===== src/rtl/pipe_ctrl_unit.sv =====
// Pipelined control unit: decodes the ID-stage instruction, detects load-use and
// branch-operand hazards, and carries control through ID/EX, EX/MEM and MEM/WB.
// Optional performance counters are built only when PERF_CNT_EN is defined.
module pipe_ctrl_unit #(
    parameter int REG_ADDR_W = 5,
    parameter int ALU_CTRL_W = 4,
    parameter int CNT_W      = 16
) (
    input  logic                  clk,
    input  logic                  rst,
    input  logic [31:0]           instr_id,
    input  logic                  id_valid,
    input  logic                  equal_to,
    output logic                  pc_write,
    output logic                  if_id_write,
    output logic                  if_id_flush,
    output logic                  ex_alu_src,
    output logic [ALU_CTRL_W-1:0] ex_alu_ctrl,
    output logic                  mem_read,
    output logic                  mem_write,
    output logic                  wb_reg_write,
    output logic                  wb_mem_to_reg,
    output logic [REG_ADDR_W-1:0] wb_rd,
    output logic [CNT_W-1:0]      stall_count,
    output logic [CNT_W-1:0]      flush_count
);

    localparam logic [6:0] OP_RTYPE = 7'b0110011;
    localparam logic [6:0] OP_LW    = 7'b0000011;
    localparam logic [6:0] OP_SW    = 7'b0100011;
    localparam logic [6:0] OP_BEQ   = 7'b1100011;
    localparam logic [6:0] OP_ADDI  = 7'b0010011;

    logic [6:0]            opcode;
    logic [2:0]            funct3;
    logic [REG_ADDR_W-1:0] rs1, rs2, rd_field;

    assign opcode   = instr_id[6:0];
    assign funct3   = instr_id[14:12];
    assign rs1      = REG_ADDR_W'(instr_id[19:15]);
    assign rs2      = REG_ADDR_W'(instr_id[24:20]);
    assign rd_field = REG_ADDR_W'(instr_id[11:7]);

    logic unused_instr_bits;
    assign unused_instr_bits = &{1'b0, instr_id[31], instr_id[29:25]};

    logic [1:0] d_alu_op;
    logic       d_ok, d_src, d_mr, d_mw, d_rw, d_m2r, d_branch, use_rs1, use_rs2;

    always_comb begin
        d_ok     = 1'b0;
        d_alu_op = 2'b00;
        d_src    = 1'b0;
        d_mr     = 1'b0;
        d_mw     = 1'b0;
        d_rw     = 1'b0;
        d_m2r    = 1'b0;
        d_branch = 1'b0;
        use_rs1  = 1'b0;
        use_rs2  = 1'b0;
        if (id_valid) begin
            case (opcode)
                OP_RTYPE: begin
                    d_ok = 1'b1; d_alu_op = 2'b10; d_rw = 1'b1;
                    use_rs1 = 1'b1; use_rs2 = 1'b1;
                end
                OP_LW: begin
                    d_ok = 1'b1; d_src = 1'b1; d_mr = 1'b1; d_rw = 1'b1; d_m2r = 1'b1;
                    use_rs1 = 1'b1;
                end
                OP_SW: begin
                    d_ok = 1'b1; d_src = 1'b1; d_mw = 1'b1;
                    use_rs1 = 1'b1; use_rs2 = 1'b1;
                end
                OP_BEQ: begin
                    d_ok = 1'b1; d_alu_op = 2'b01; d_branch = 1'b1;
                    use_rs1 = 1'b1; use_rs2 = 1'b1;
                end
                OP_ADDI: begin
                    d_ok = 1'b1; d_src = 1'b1; d_rw = 1'b1;
                    use_rs1 = 1'b1;
                end
                default: d_ok = 1'b0;
            endcase
        end
    end

    // Unrecognised opcodes and bubbles must not leak the default add code.
    logic [ALU_CTRL_W-1:0] d_alu_ctrl;
    always_comb begin
        d_alu_ctrl = ALU_CTRL_W'(4'b0010);
        case (d_alu_op)
            2'b01: d_alu_ctrl = ALU_CTRL_W'(4'b0110);
            2'b10: begin
                case ({instr_id[30], funct3})
                    4'b1000: d_alu_ctrl = ALU_CTRL_W'(4'b0110);
                    4'b0111: d_alu_ctrl = ALU_CTRL_W'(4'b0000);
                    4'b0110: d_alu_ctrl = ALU_CTRL_W'(4'b0001);
                    default: d_alu_ctrl = ALU_CTRL_W'(4'b0010);
                endcase
            end
            default: d_alu_ctrl = ALU_CTRL_W'(4'b0010);
        endcase
        if (!d_ok) d_alu_ctrl = '0;
    end

    logic [REG_ADDR_W-1:0] d_rd;
    assign d_rd = d_rw ? rd_field : '0;

    logic                  idex_src, idex_mr, idex_mw, idex_rw, idex_m2r;
    logic [ALU_CTRL_W-1:0] idex_alu_ctrl;
    logic [REG_ADDR_W-1:0] idex_rd;
    logic                  exmem_mr, exmem_mw, exmem_rw, exmem_m2r;
    logic [REG_ADDR_W-1:0] exmem_rd;
    logic                  memwb_rw, memwb_m2r;
    logic [REG_ADDR_W-1:0] memwb_rd;

    logic m_idex, m_exmem, haz_a, haz_b, haz_c, stall;
    assign m_idex  = (idex_rd != '0) &&
                     ((use_rs1 && idex_rd == rs1) || (use_rs2 && idex_rd == rs2));
    assign m_exmem = (exmem_rd != '0) &&
                     ((use_rs1 && exmem_rd == rs1) || (use_rs2 && exmem_rd == rs2));
    assign haz_a   = idex_mr & m_idex;
    assign haz_b   = d_branch & idex_rw & m_idex;
    assign haz_c   = d_branch & exmem_mr & m_exmem;
    assign stall   = id_valid & (haz_a | haz_b | haz_c);

    assign pc_write    = ~stall;
    assign if_id_write = ~stall;
    assign if_id_flush = id_valid & d_branch & equal_to & ~stall;

    always_ff @(posedge clk) begin
        if (rst) begin
            idex_src      <= 1'b0;
            idex_alu_ctrl <= '0;
            idex_mr       <= 1'b0;
            idex_mw       <= 1'b0;
            idex_rw       <= 1'b0;
            idex_m2r      <= 1'b0;
            idex_rd       <= '0;
            exmem_mr      <= 1'b0;
            exmem_mw      <= 1'b0;
            exmem_rw      <= 1'b0;
            exmem_m2r     <= 1'b0;
            exmem_rd      <= '0;
            memwb_rw      <= 1'b0;
            memwb_m2r     <= 1'b0;
            memwb_rd      <= '0;
        end else begin
            // A stalled cycle inserts a bubble into ID/EX; later stages always advance.
            idex_src      <= stall ? 1'b0 : d_src;
            idex_alu_ctrl <= stall ? '0   : d_alu_ctrl;
            idex_mr       <= stall ? 1'b0 : d_mr;
            idex_mw       <= stall ? 1'b0 : d_mw;
            idex_rw       <= stall ? 1'b0 : d_rw;
            idex_m2r      <= stall ? 1'b0 : d_m2r;
            idex_rd       <= stall ? '0   : d_rd;
            exmem_mr      <= idex_mr;
            exmem_mw      <= idex_mw;
            exmem_rw      <= idex_rw;
            exmem_m2r     <= idex_m2r;
            exmem_rd      <= idex_rd;
            memwb_rw      <= exmem_rw;
            memwb_m2r     <= exmem_m2r;
            memwb_rd      <= exmem_rd;
        end
    end

    assign ex_alu_src    = idex_src;
    assign ex_alu_ctrl   = idex_alu_ctrl;
    assign mem_read      = exmem_mr;
    assign mem_write     = exmem_mw;
    assign wb_reg_write  = memwb_rw;
    assign wb_mem_to_reg = memwb_m2r;
    assign wb_rd         = memwb_rd;

`ifdef PERF_CNT_EN
    logic [CNT_W-1:0] stall_cnt_q, flush_cnt_q;
    always_ff @(posedge clk) begin
        if (rst) begin
            stall_cnt_q <= '0;
            flush_cnt_q <= '0;
        end else begin
            if (stall && stall_cnt_q != '1)       stall_cnt_q <= stall_cnt_q + 1'b1;
            if (if_id_flush && flush_cnt_q != '1) flush_cnt_q <= flush_cnt_q + 1'b1;
        end
    end
    assign stall_count = stall_cnt_q;
    assign flush_count = flush_cnt_q;
`else
    assign stall_count = '0;
    assign flush_count = '0;
`endif

endmodule

===== config.mk =====
export PLATFORM = asap7
export DESIGN_NAME = pipe_ctrl_unit
export DESIGN_NICKNAME = d
export VERILOG_FILES = /design/src/rtl/pipe_ctrl_unit.sv
export SDC_FILE = /design/constraint.sdc
export NUM_CORES = 1
export LEC_CHECK = 0
export BUFFER_PORTS_ARGS = -buffer_cell BUFx4_ASAP7_75t_R
export CORE_MARGIN = 1.2
export CORE_UTILIZATION = 42
export CORNER = WC
export CTS_CLUSTER_DIAMETER = 40
export DETAILED_ROUTE_END_ITERATION = 16
export PLACE_DENSITY = 0.77
export REMOVE_ABC_BUFFERS = 1
export SLEW_MARGIN = 20
export SYNTH_ARGS = -nofsm -noshare
export SYNTH_HDL_FRONTEND = slang
export SYNTH_SLANG_ARGS = --single-unit

===== constraint.sdc =====
# times in ps, capacitances in fF
create_clock -name clk -period 430 [get_ports clk]
set_clock_uncertainty 15 [all_clocks]
set_input_delay 43 -clock clk [delete_from_list [all_inputs] [get_ports clk]]
set_output_delay 43 -clock clk [all_outputs]
set_load 2 [all_outputs]

==> results of run 1 <==
-- worst max-delay path, cell delays in order, from the launching register on --
cell,delay (ps)
DFFHQNx1,107
XNOR2x2,61
OR5x1,77
OA21x2,40
OA33x2,61
OR2x2,46
BUFx6f,29
-- layer usage --
metal  GRT usage  routed length (µm)  vias up
M7             0                   0        -
M6             0                   0        0
M5        0.0347                  45        0
M4        0.0333                  53       48
M3         0.113                 196      114
M2        0.0943                 127      734
M1             -                   -      663
-- worst min-delay path by stage --
stage                                end  depth (start not counted)
after CTS                 ex_alu_ctrl[0]                          4
final                     ex_alu_ctrl[2]                          4
after detailed placement    wb_reg_write                          1
after floorplan                exmem_m2r                          1
after global placement         mem_write                          1
after global routing      ex_alu_ctrl[2]                          4
-- cell families after synthesis --
| group | count (synthesis) | share of synthesized area |
|---|---|---|
| buf+inv | 59 | 0.174 |
| flops | 27 | 0.368 |
| compound gates | 10 | 0.0518 |
| xor+xnor | 21 | 0.157 |
| other cells | 1 | 0.00204 |
| simple gates | 55 | 0.247 |
-- where the power goes --
part           switching (µW)  internal, µW
clock network            16.1          13.3
registers              0.0820          58.3
logic                    9.37          11.2
total                    25.6          82.8
-- cell type report --
class	instances	share of cell area
Sequential cell	27	0.265
Multi-Input combinational cell	86	0.329
Inverter	21	0.0310
Tap cell	50	0.0491
Tie cell	33	0.0486
Timing Repair Buffer	85	0.262
Clock buffer	4	0.0143
-- layout by cell type (no fill, tap or decap) --
cell type	count
BUFx4	42
NAND2x1	3
AOI21x1	1
DFFHQNx1	27
TIELOx1	33
XNOR2x2	21
AND3x1	4
BUFx2	41
OR3x1	4
BUFx6f	5
INVx1	21
NOR3x1	1
AO21x1	4
OR2x2	5
OA211x2	1
AND5x1	2
OR5x1	6
AOI211x1	1
OR4x1	3
OA21x2	2
AND2x2	2
BUFx10	1
AND4x1	9
OA33x2	1
NOR2x1	16
-- through the flow --
stage	std cells	utilization	power (µW)	TNS, ps
after CTS	298	0.609	108	-532
final	306	0.621	109	-629
after global placement	280	0.575	79.5	-171
after detailed placement	280	0.575	79.6	-238
after floorplan	167	-	70.3	-57.5
after global routing	306	0.621	112	-830
-- repair_timing --
action,CTS,global route
gates cloned,1,0
gates resized for setup,9,0
setup buffers,6,1
endpoints found under the hold margin,21,7
setup endpoints to repair,12,15
pin swaps,11,1
hold buffers,7,7
==> summary.txt, run 1 <==
status: finished with violations
failing checks: negative setup slack
Hold Fails Final Rpt: 0
top post-synthesis cells by count: 36 x BUFx2, 27 x DFFHQNx1, 21 x INVx1, 21 x XNOR2x2, 16 x NOR2x1
drt first-iter violations: 37
Hold WS: 8.83 ps
Final Cycle Share: 1.29
f_max: 1.81 GHz
Netlist cell types: 23
Ports: 85
fin. max-slew vios: 0
most common flop cell mapped by yosys: DFFHQNx1
DP Worst Slack: -47.2 ps
std cell rows: 25
core box area: 47.7 µm²
Clk pin slew, worst setup/hold paths: 65 ps
nets: 293
FF-to-FF End: ex_alu_src
Root Driver: BUFx2
Gate Count Post-Synth: 173
CP endpoint kind: output port
slew at the pin with the worst max-slew slack: 89.6 ps
IO buf count: 45
Synth top area share: 0.368
most frequent cell after synthesis: BUFx2
H-tree lvl count: 1
DRT Pass-1 Iters: 2
Clock Path Buffers: 2
Die H: 9.54 µm
DR WL/cell: 1.38 µm
grt ovf: 0
worst setup slack after layout: -124 ps
Final ANT Viol Nets: 0
Placer Congestion: 0.474
Synth async-reset ratio: 0
Max-slew headroom: 0.720
Worst EP required: 372 ps
Leakage: 0.378 µW
Worst Setup SP: idex_rd[0]
Num CTS Buffers: 3
area of the multi-input gates: 9.77 µm²
Reg area: 7.87 µm²
syn_area_per_cell: 0.124 µm²
source of the worst hold timing path: instr_id[14]
synth warn: 1
CTS tree: built
final-layout fill cell count: 263
design area: 29.7 µm²
Worst-Skew Late Latency: 75 ps
Peak VDD IR: 0.00114 V
n_diodes: 0
# Max-Cap Violations: 0
drc violations: 0
Placed Instance Area: 27.4 µm²
Total Routing Usage GR: 0.0561
share of post-route cells with drive strength above 1: 0.473
total clock sinks: 27
Die Area: 91.0 µm²
Final HPWL DP: 365 µm
top cells by area, synth: DFFHQNx1 37%, XNOR2x2 16%, BUFx2 12%, NOR2x1 6.5%, AND4x1 4.3%
Worst EP arrival: 496 ps
Hold WC Path Type: in2reg
Reg2Reg Depth: 7
PwrDens: 3660 nW/µm²
Tmin final: 554 ps
Synth Cell Area: 21.4 µm²
Seq/Total Area, Yosys: 0.368
Area Growth Syn to Fin: 38.6%
R2R setup slack: -40 ps
CP Launch Type: register
final setup fails: 15
Initial Utilization: 0.448
Yosys top cell by area: DFFHQNx1
DR vias: 1559
vias per inst: 5.09
#FFs+latches synth: 27
CP Capture Point: pc_write
first-pass GRT wire length: 637 µm
total routed wirelength: 423 µm
largest fanout on the critical path: 3
RSZ-0062 raised after global routing: yes
Chip Width: 9.54 µm
Setup Crit Path Kind: reg2out
largest net degree at the start of global routing: 17
vias in the first global route: 1536
Worst R2R Start: idex_rd[0]
Note: power is estimated with default switching activity, not from simulation.
==> run 2, diff against run 1 <==
--- a/config.mk
+++ b/config.mk
@@ -11,6 +11,8 @@
 export CORNER = WC
 export CTS_CLUSTER_DIAMETER = 40
 export DETAILED_ROUTE_END_ITERATION = 16
+export GPL_TIMING_DRIVEN = 0
+export HOLD_SLACK_MARGIN = 3.0
 export PLACE_DENSITY = 0.77
 export REMOVE_ABC_BUFFERS = 1
 export SLEW_MARGIN = 20
==> run 2 against run 1 <==
Effect of this change:
- the flow still finishes with violations (negative setup slack)
- flip-flop and latch count unchanged
- via count decreased by 4.0%
- sequential share of layout area is 1.2 points higher
- design area fell by 4.4%
- critical path depth unchanged
- worst hold slack improved by 0.066 ps
- non-clock buffer count down 16
- final cell count decreased by 5.2%
- critical path type unchanged
==> summary.txt, run 2 (synthesized netlist as in run 1, its figures left out) <==
CP Launch Type: register
Die H: 9.54 µm (unchanged)
Hold Fails Final Rpt: 0 (unchanged)
Tot Pwr: 107 µW (-1.3%)
nets: 277 (-5.5%)
largest net degree at the start of global routing: 17 (unchanged)
DR vias: 1497 (-4.0%)
clock group share of total power: 0.273 (+0.002)
Setup Crit Path Kind: reg2out
Comb pwr share: 0.182 (-0.010)
RSZ-0062 raised after global routing: yes
drt first-iter violations: 29 (-22%)
routed wl M4: 56 µm (+5.7%)
core box area: 47.7 µm² (unchanged)
n_diodes: 0 (unchanged)
vias in the first global route: 1499 (-2.4%)
Top delay family on crit path: simple AND/OR/NAND/NOR gates
Final HPWL DP: 337 µm (-7.6%)
Total Routing Usage GR: 0.0543 (-0.00176)
Final Cycle Share: 1.29 (+0.00689)
f_max: 1.80 GHz (-0.53%)
Hold WC Path Type: in2reg
most common cell after layout, fill and taps aside: BUFx4
Reg2Reg Depth: 6 (-1)
final setup fails: 12 (-3)
Worst Hold Path Cells: 4 (unchanged)
first-pass GRT wire length: 616 µm (-3.3%)
Clk pin slew, worst setup/hold paths: 65 ps (about the same)
Tmin final: 557 ps (+2.96 ps)
Worst R2R Start: exmem_rd[1]
worst setup slack after layout: -127 ps (-2.96 ps)
total routed wirelength: 412 µm (-2.6%)
PwrDens: 3780 nW/µm² (+3.2%)
# placed instances: 262 (-6.4%)
Reg power frac: 0.545 (+0.007)
Internal: 81.8 µW (-1.2%)
grt ovf: 0 (unchanged)
setup tns final: -491 ps (+139 ps)
Root Driver: BUFx2
std cell rows: 25 (unchanged)
slew at the pin with the worst max-slew slack: 94.4 ps (+4.78 ps)
DRT Pass-1 Iters: 3 (+1)
failing checks: negative setup slack
Area Growth Syn to Fin: 32.5%
P_sw: 25.1 µW (-1.8%)
share of post-route cells with drive strength above 1: 0.438 (-0.0352)
WP depth: 6 (unchanged)
Worst EP required: 372 ps (about the same)
source of the worst hold timing path: instr_id[14]
Initial Utilization: 0.448 (unchanged)
Placer Congestion: 0.478 (+0.70%)
M2 wire length: 126 µm (-0.79%)
largest fanout on the critical path: 4 (+1)
drc violations: 0 (unchanged)
WL M3: 187 µm (-4.6%)
Worst EP arrival: 499 ps (+3 ps)
slowest CP cell: DFFHQNx1
Chip Width: 9.54 µm (unchanged)
DR WL/cell: 1.42 µm (+2.8%)
most frequent cells in the layout: 42 x BUFx4, 33 x TIELOx1, 27 x BUFx2, 27 x DFFHQNx1
crit-path cells: XNOR2x2 -> OR5x1 -> OA21x2 -> OA33x2 -> OR2x2 -> BUFx6f
post-layout util: 0.594 (-0.0275)
Worst path max stage delay: 111 ps (+5 ps)
Final ANT Viol Nets: 0 (unchanged)
status: finished with violations
IO buf count: 45 (unchanged)
Max-slew headroom: 0.705 (-0.0149)
WP buf/inv: 1 (unchanged)
CTS tree: built
Hold WS: 8.89 ps (+0.0659 ps)
Peak VDD IR: 0.00173 V (+52%)
vias per inst: 5.16 (+1.3%)
Die Area: 91.0 µm² (unchanged)
CP endpoint kind: output port
fin. max-slew vios: 0 (unchanged)
# Max-Cap Violations: 0 (unchanged)
total clock sinks: 27 (unchanged)
Ports: 85 (unchanged)
H-tree lvl count: 1 (unchanged)
Final Non-Filler Cells: 290 (-5.2%)
Worst Setup SP: idex_rd[4]
Num CTS Buffers: 3 (unchanged)
Clock Path Buffers: 2 (unchanged)
Worst-Skew Late Latency: 75 ps (about the same)
Leakage: 0.353 µW (-6.7%)
switch share: 0.234 (-0.00116)
run 2: through the flow:
| stage | cell area, µm² | worst slack, ps |
|---|---|---|
| after global routing | 28.4 | -141 |
| after global placement | 26.1 | -79.2 |
| after CTS | 27.8 | -131 |
| final | 28.4 | -127 |
| after floorplan | 20.0 | -23.4 |
| after detailed placement | 26.1 | -77.5 |
run 2: what timing repair did:
item                                   in CTS  in global routing
endpoints found under the hold margin      23                  5
setup endpoints to repair                   4                 12
resized for setup                           6                  0
hold buffers                                9                  5
setup buffers                               8                  2
pin swaps                                   7                  4
run 2: power groups by stage:
stage          registers, µW  logic [µW]  clock network (µW)
2_1_floorplan           60.9        9.31                   0
6_report                58.4        19.5                29.3
3_5_place_dp            61.0        17.5                   0
3_3_place_gp            61.0        17.3                   0
4_1_cts                 58.4        18.6                29.9
5_1_grt                 58.5        20.5                31.4
run 2: tightest hold or removal path: stages:
cell and delay [ps]:
BUFx4 28, OR4x1 24, AOI21x1 13, AND3x1 23
run 2: cell type report:
type / count / area [µm²]
inverters: 21 / 0.919
flip-flops and latches: 27 / 7.87
well taps: 50 / 1.46
repair buffers: 69 / 6.47
tie cells: 33 / 1.44
multi-input cells: 86 / 9.77
fillers: 232 / 19.4
clock buffers: 4 / 0.423
run 2: metal layers:
| layer | vias up | share of wire | global-route usage |
|---|---|---|---|
| M2 | 700 | 0.31 | 0.0959 |
| M4 | 49 | 0.14 | 0.0356 |
| M7 | - | 0 | 0 |
| M1 | 631 | - | - |
| M6 | 0 | 0 | 0 |
| M3 | 117 | 0.45 | 0.103 |
| M5 | 0 | 0.10 | 0.0337 |
run 2: path summary, 6_finish.rpt:
path | to | slack [ps]
worst max-delay path | pc_write | -127
worst min register to register | exmem_rw | 54
worst min-delay path | ex_alu_ctrl[2] | 9
worst max register to register | ex_alu_src | -38
==> run 3, diff against run 2 <==
--- a/config.mk
+++ b/config.mk
@@ -6,6 +6,7 @@
 export NUM_CORES = 1
 export LEC_CHECK = 0
 export BUFFER_PORTS_ARGS = -buffer_cell BUFx4_ASAP7_75t_R
+export CORE_ASPECT_RATIO = 0.6
 export CORE_MARGIN = 1.2
 export CORE_UTILIZATION = 42
 export CORNER = WC
@@ -13,6 +14,7 @@
 export DETAILED_ROUTE_END_ITERATION = 16
 export GPL_TIMING_DRIVEN = 0
 export HOLD_SLACK_MARGIN = 3.0
+export MAX_ROUTING_LAYER = M5
 export PLACE_DENSITY = 0.77
 export REMOVE_ABC_BUFFERS = 1
 export SLEW_MARGIN = 20
==> run 3 against run 2 <==
Effect of this change:
- via count grew 0.60%
- final cell count down 4.5%
- largest cell class unchanged
- fmax shrank 1.3%
- count of clock-buffer cells in the layout unchanged
- the run still ends with negative setup slack unresolved
- critical endpoint unchanged
- worst setup slack got worse by 7.5 ps
- wire length up 2.2%
==> summary.txt, run 3 (synthesized netlist as in run 1, its figures left out) <==
Tmin final: 564 ps (+7.51 ps)
Worst Setup SP: idex_rd[2]
PwrDens: 3630 nW/µm² (-4.1%)
Placer Congestion: 0.601 (+26%)
grt ovf: 0 (unchanged)
largest fanout on the critical path: 4 (unchanged)
DRT Pass-1 Iters: 2 (-1)
slowest CP cell: DFFHQNx1
vias in the first global route: 1532 (+2.2%)
vias per inst: 5.44 (+5.3%)
failing checks: negative setup slack
most frequent cells in the layout: 42 x BUFx4, 33 x TIELOx1, 27 x DFFHQNx1, 25 x BUFx2
core box area: 46.8 µm² (-2.0%)
f_max: 1.77 GHz (-1.3%)
Final Cycle Share: 1.31 (+0.0175)
# Max-Cap Violations: 0 (unchanged)
RSZ-0062 raised after global routing: yes
drt first-iter violations: 20 (-31%)
largest net degree at the start of global routing: 17 (unchanged)
DR vias: 1506 (+0.60%)
Ports: 85 (unchanged)
post-layout util: 0.597 (+0.00312)
H-tree lvl count: 1 (unchanged)
Die H: 7.93 µm (-17%)
Worst path max stage delay: 112 ps (about the same)
total routed wirelength: 421 µm (+2.2%)
Chip Width: 11.6 µm (+22%)
Worst EP arrival: 506 ps (+7 ps)
CP endpoint kind: output port
Placed Instance Area: 25.7 µm² (-1.3%)
Hold Fails Final Rpt: 0 (unchanged)
Worst-Skew Late Latency: 75 ps (about the same)
Worst EP required: 372 ps (about the same)
std cell rows: 19 (-24%)
Hold WC Path Type: in2reg
worst setup slack after layout: -134 ps (-7.51 ps)
Worst R2R Start: exmem_rd[1]
Leakage: 0.354 µW (+0.39%)
final setup fails: 12 (unchanged)
Setup Crit Path Kind: reg2out
first-pass GRT wire length: 681 µm (+11%)
Num CTS Buffers: 3 (unchanged)
share of post-route cells with drive strength above 1: 0.435 (-0.00235)
status: finished with violations
DR WL/cell: 1.52 µm (+7.0%)
n_diodes: 0 (unchanged)
Initial Utilization: 0.457 (+0.00893)
IO buf count: 45 (unchanged)
Max-slew headroom: 0.701 (-0.00437)
total clock sinks: 27 (unchanged)
nets: 276 (-0.36%)
source of the worst hold timing path: instr_id[14]
drc violations: 0 (unchanged)
most common cell after layout, fill and taps aside: BUFx4
Clock Path Buffers: 2 (unchanged)
Clk pin slew, worst setup/hold paths: 65 ps (about the same)
crit-path cells: XNOR2x2 -> OR5x1 -> OA21x2 -> OA33x2 -> OR2x2 -> BUFx6f
Final ANT Viol Nets: 0 (unchanged)
slew at the pin with the worst max-slew slack: 95.8 ps (+1.40 ps)
Final HPWL DP: 345 µm (+2.4%)
Die Area: 92.1 µm² (+1.2%)
Root Driver: BUFx2
CTS tree: built
CP Launch Type: register
Total Routing Usage GR: 0.0751 (+0.0208)
Tot Pwr: 101 µW (-5.5%)
Hold WS: 9.66 ps (+0.765 ps)
Area Growth Syn to Fin: 30.6%
fin. max-slew vios: 0 (unchanged)
Peak VDD IR: 0.00149 V (-14%)
design area: 27.9 µm² (-1.4%)
-- run 3: cell count changes in the layout (fill, tap and decap cells not counted) --
cell	before	now
BUFx10	1	0
BUFx6f	3	5
BUFx2	27	25
-- run 3: cell type report --
| class | instances | area (µm²) |
|---|---|---|
| fillers | 258 | 18.9 |
| multi-input cells | 86 | 9.77 |
| flip-flops and latches | 27 | 7.87 |
| repair buffers | 68 | 6.55 |
| tie cells | 33 | 1.44 |
| well taps | 38 | 1.11 |
| inverters | 21 | 0.919 |
| clock buffers | 4 | 0.292 |
-- run 3: routing by layer --
layer | up-vias | global-route usage | routed length, µm | part of all wire
M1 | 629 | - | - | -
M3 | 119 | 0.0930 | 151 | 0.36
M7 | - | - | 0 | 0
M4 | 58 | 0.0303 | 47 | 0.11
M5 | 0 | 0.0374 | 56 | 0.13
M2 | 700 | 0.126 | 164 | 0.39
M6 | 0 | - | 0 | 0
-- run 3: stage by stage --
stage	worst slack, ps	TNS, ps	instances
2_1_floorplan	-23.4	-57.5	167
3_3_place_gp	-78.4	-246	250
3_5_place_dp	-78.8	-246	250
4_1_cts	-135	-762	276
5_1_grt	-154	-928	277
6_report	-134	-769	277
-- run 3: critical path, delay by kind of cell, from the launching register on --
family                 cells  cell delay (ps)
AND/OR/NAND/NOR            2              123
flip-flops                 1              112
AO/OA/AOI/OAI              2              103
XOR/XNOR                   1               63
buffers and inverters      1               29
-- run 3: timing repair --
action | in CTS | in global routing
setup buffers | 9 | 0
setup endpoints to repair | 5 | 12
pin swaps | 10 | 7
hold buffers | 13 | 1
hold endpoints to repair | 22 | 1
gates resized for setup | 8 | 1
-- run 3: worst paths after layout --
kind                    end  slack, ps  cells past startpoint
max reg2reg      ex_alu_src        -52                      7
min reg2reg       mem_write         55                      1
min          ex_alu_ctrl[2]         10                      4
max                pc_write       -134                      6
-- run 3: where the power goes --
| group | internal, µW | leakage [µW] | switching, µW |
|---|---|---|---|
| clock network | 7.41 | 0.00377 | 16.0 |
| registers | 58.3 | 0.0676 | 0.0960 |
| logic | 10.2 | 0.283 | 8.97 |
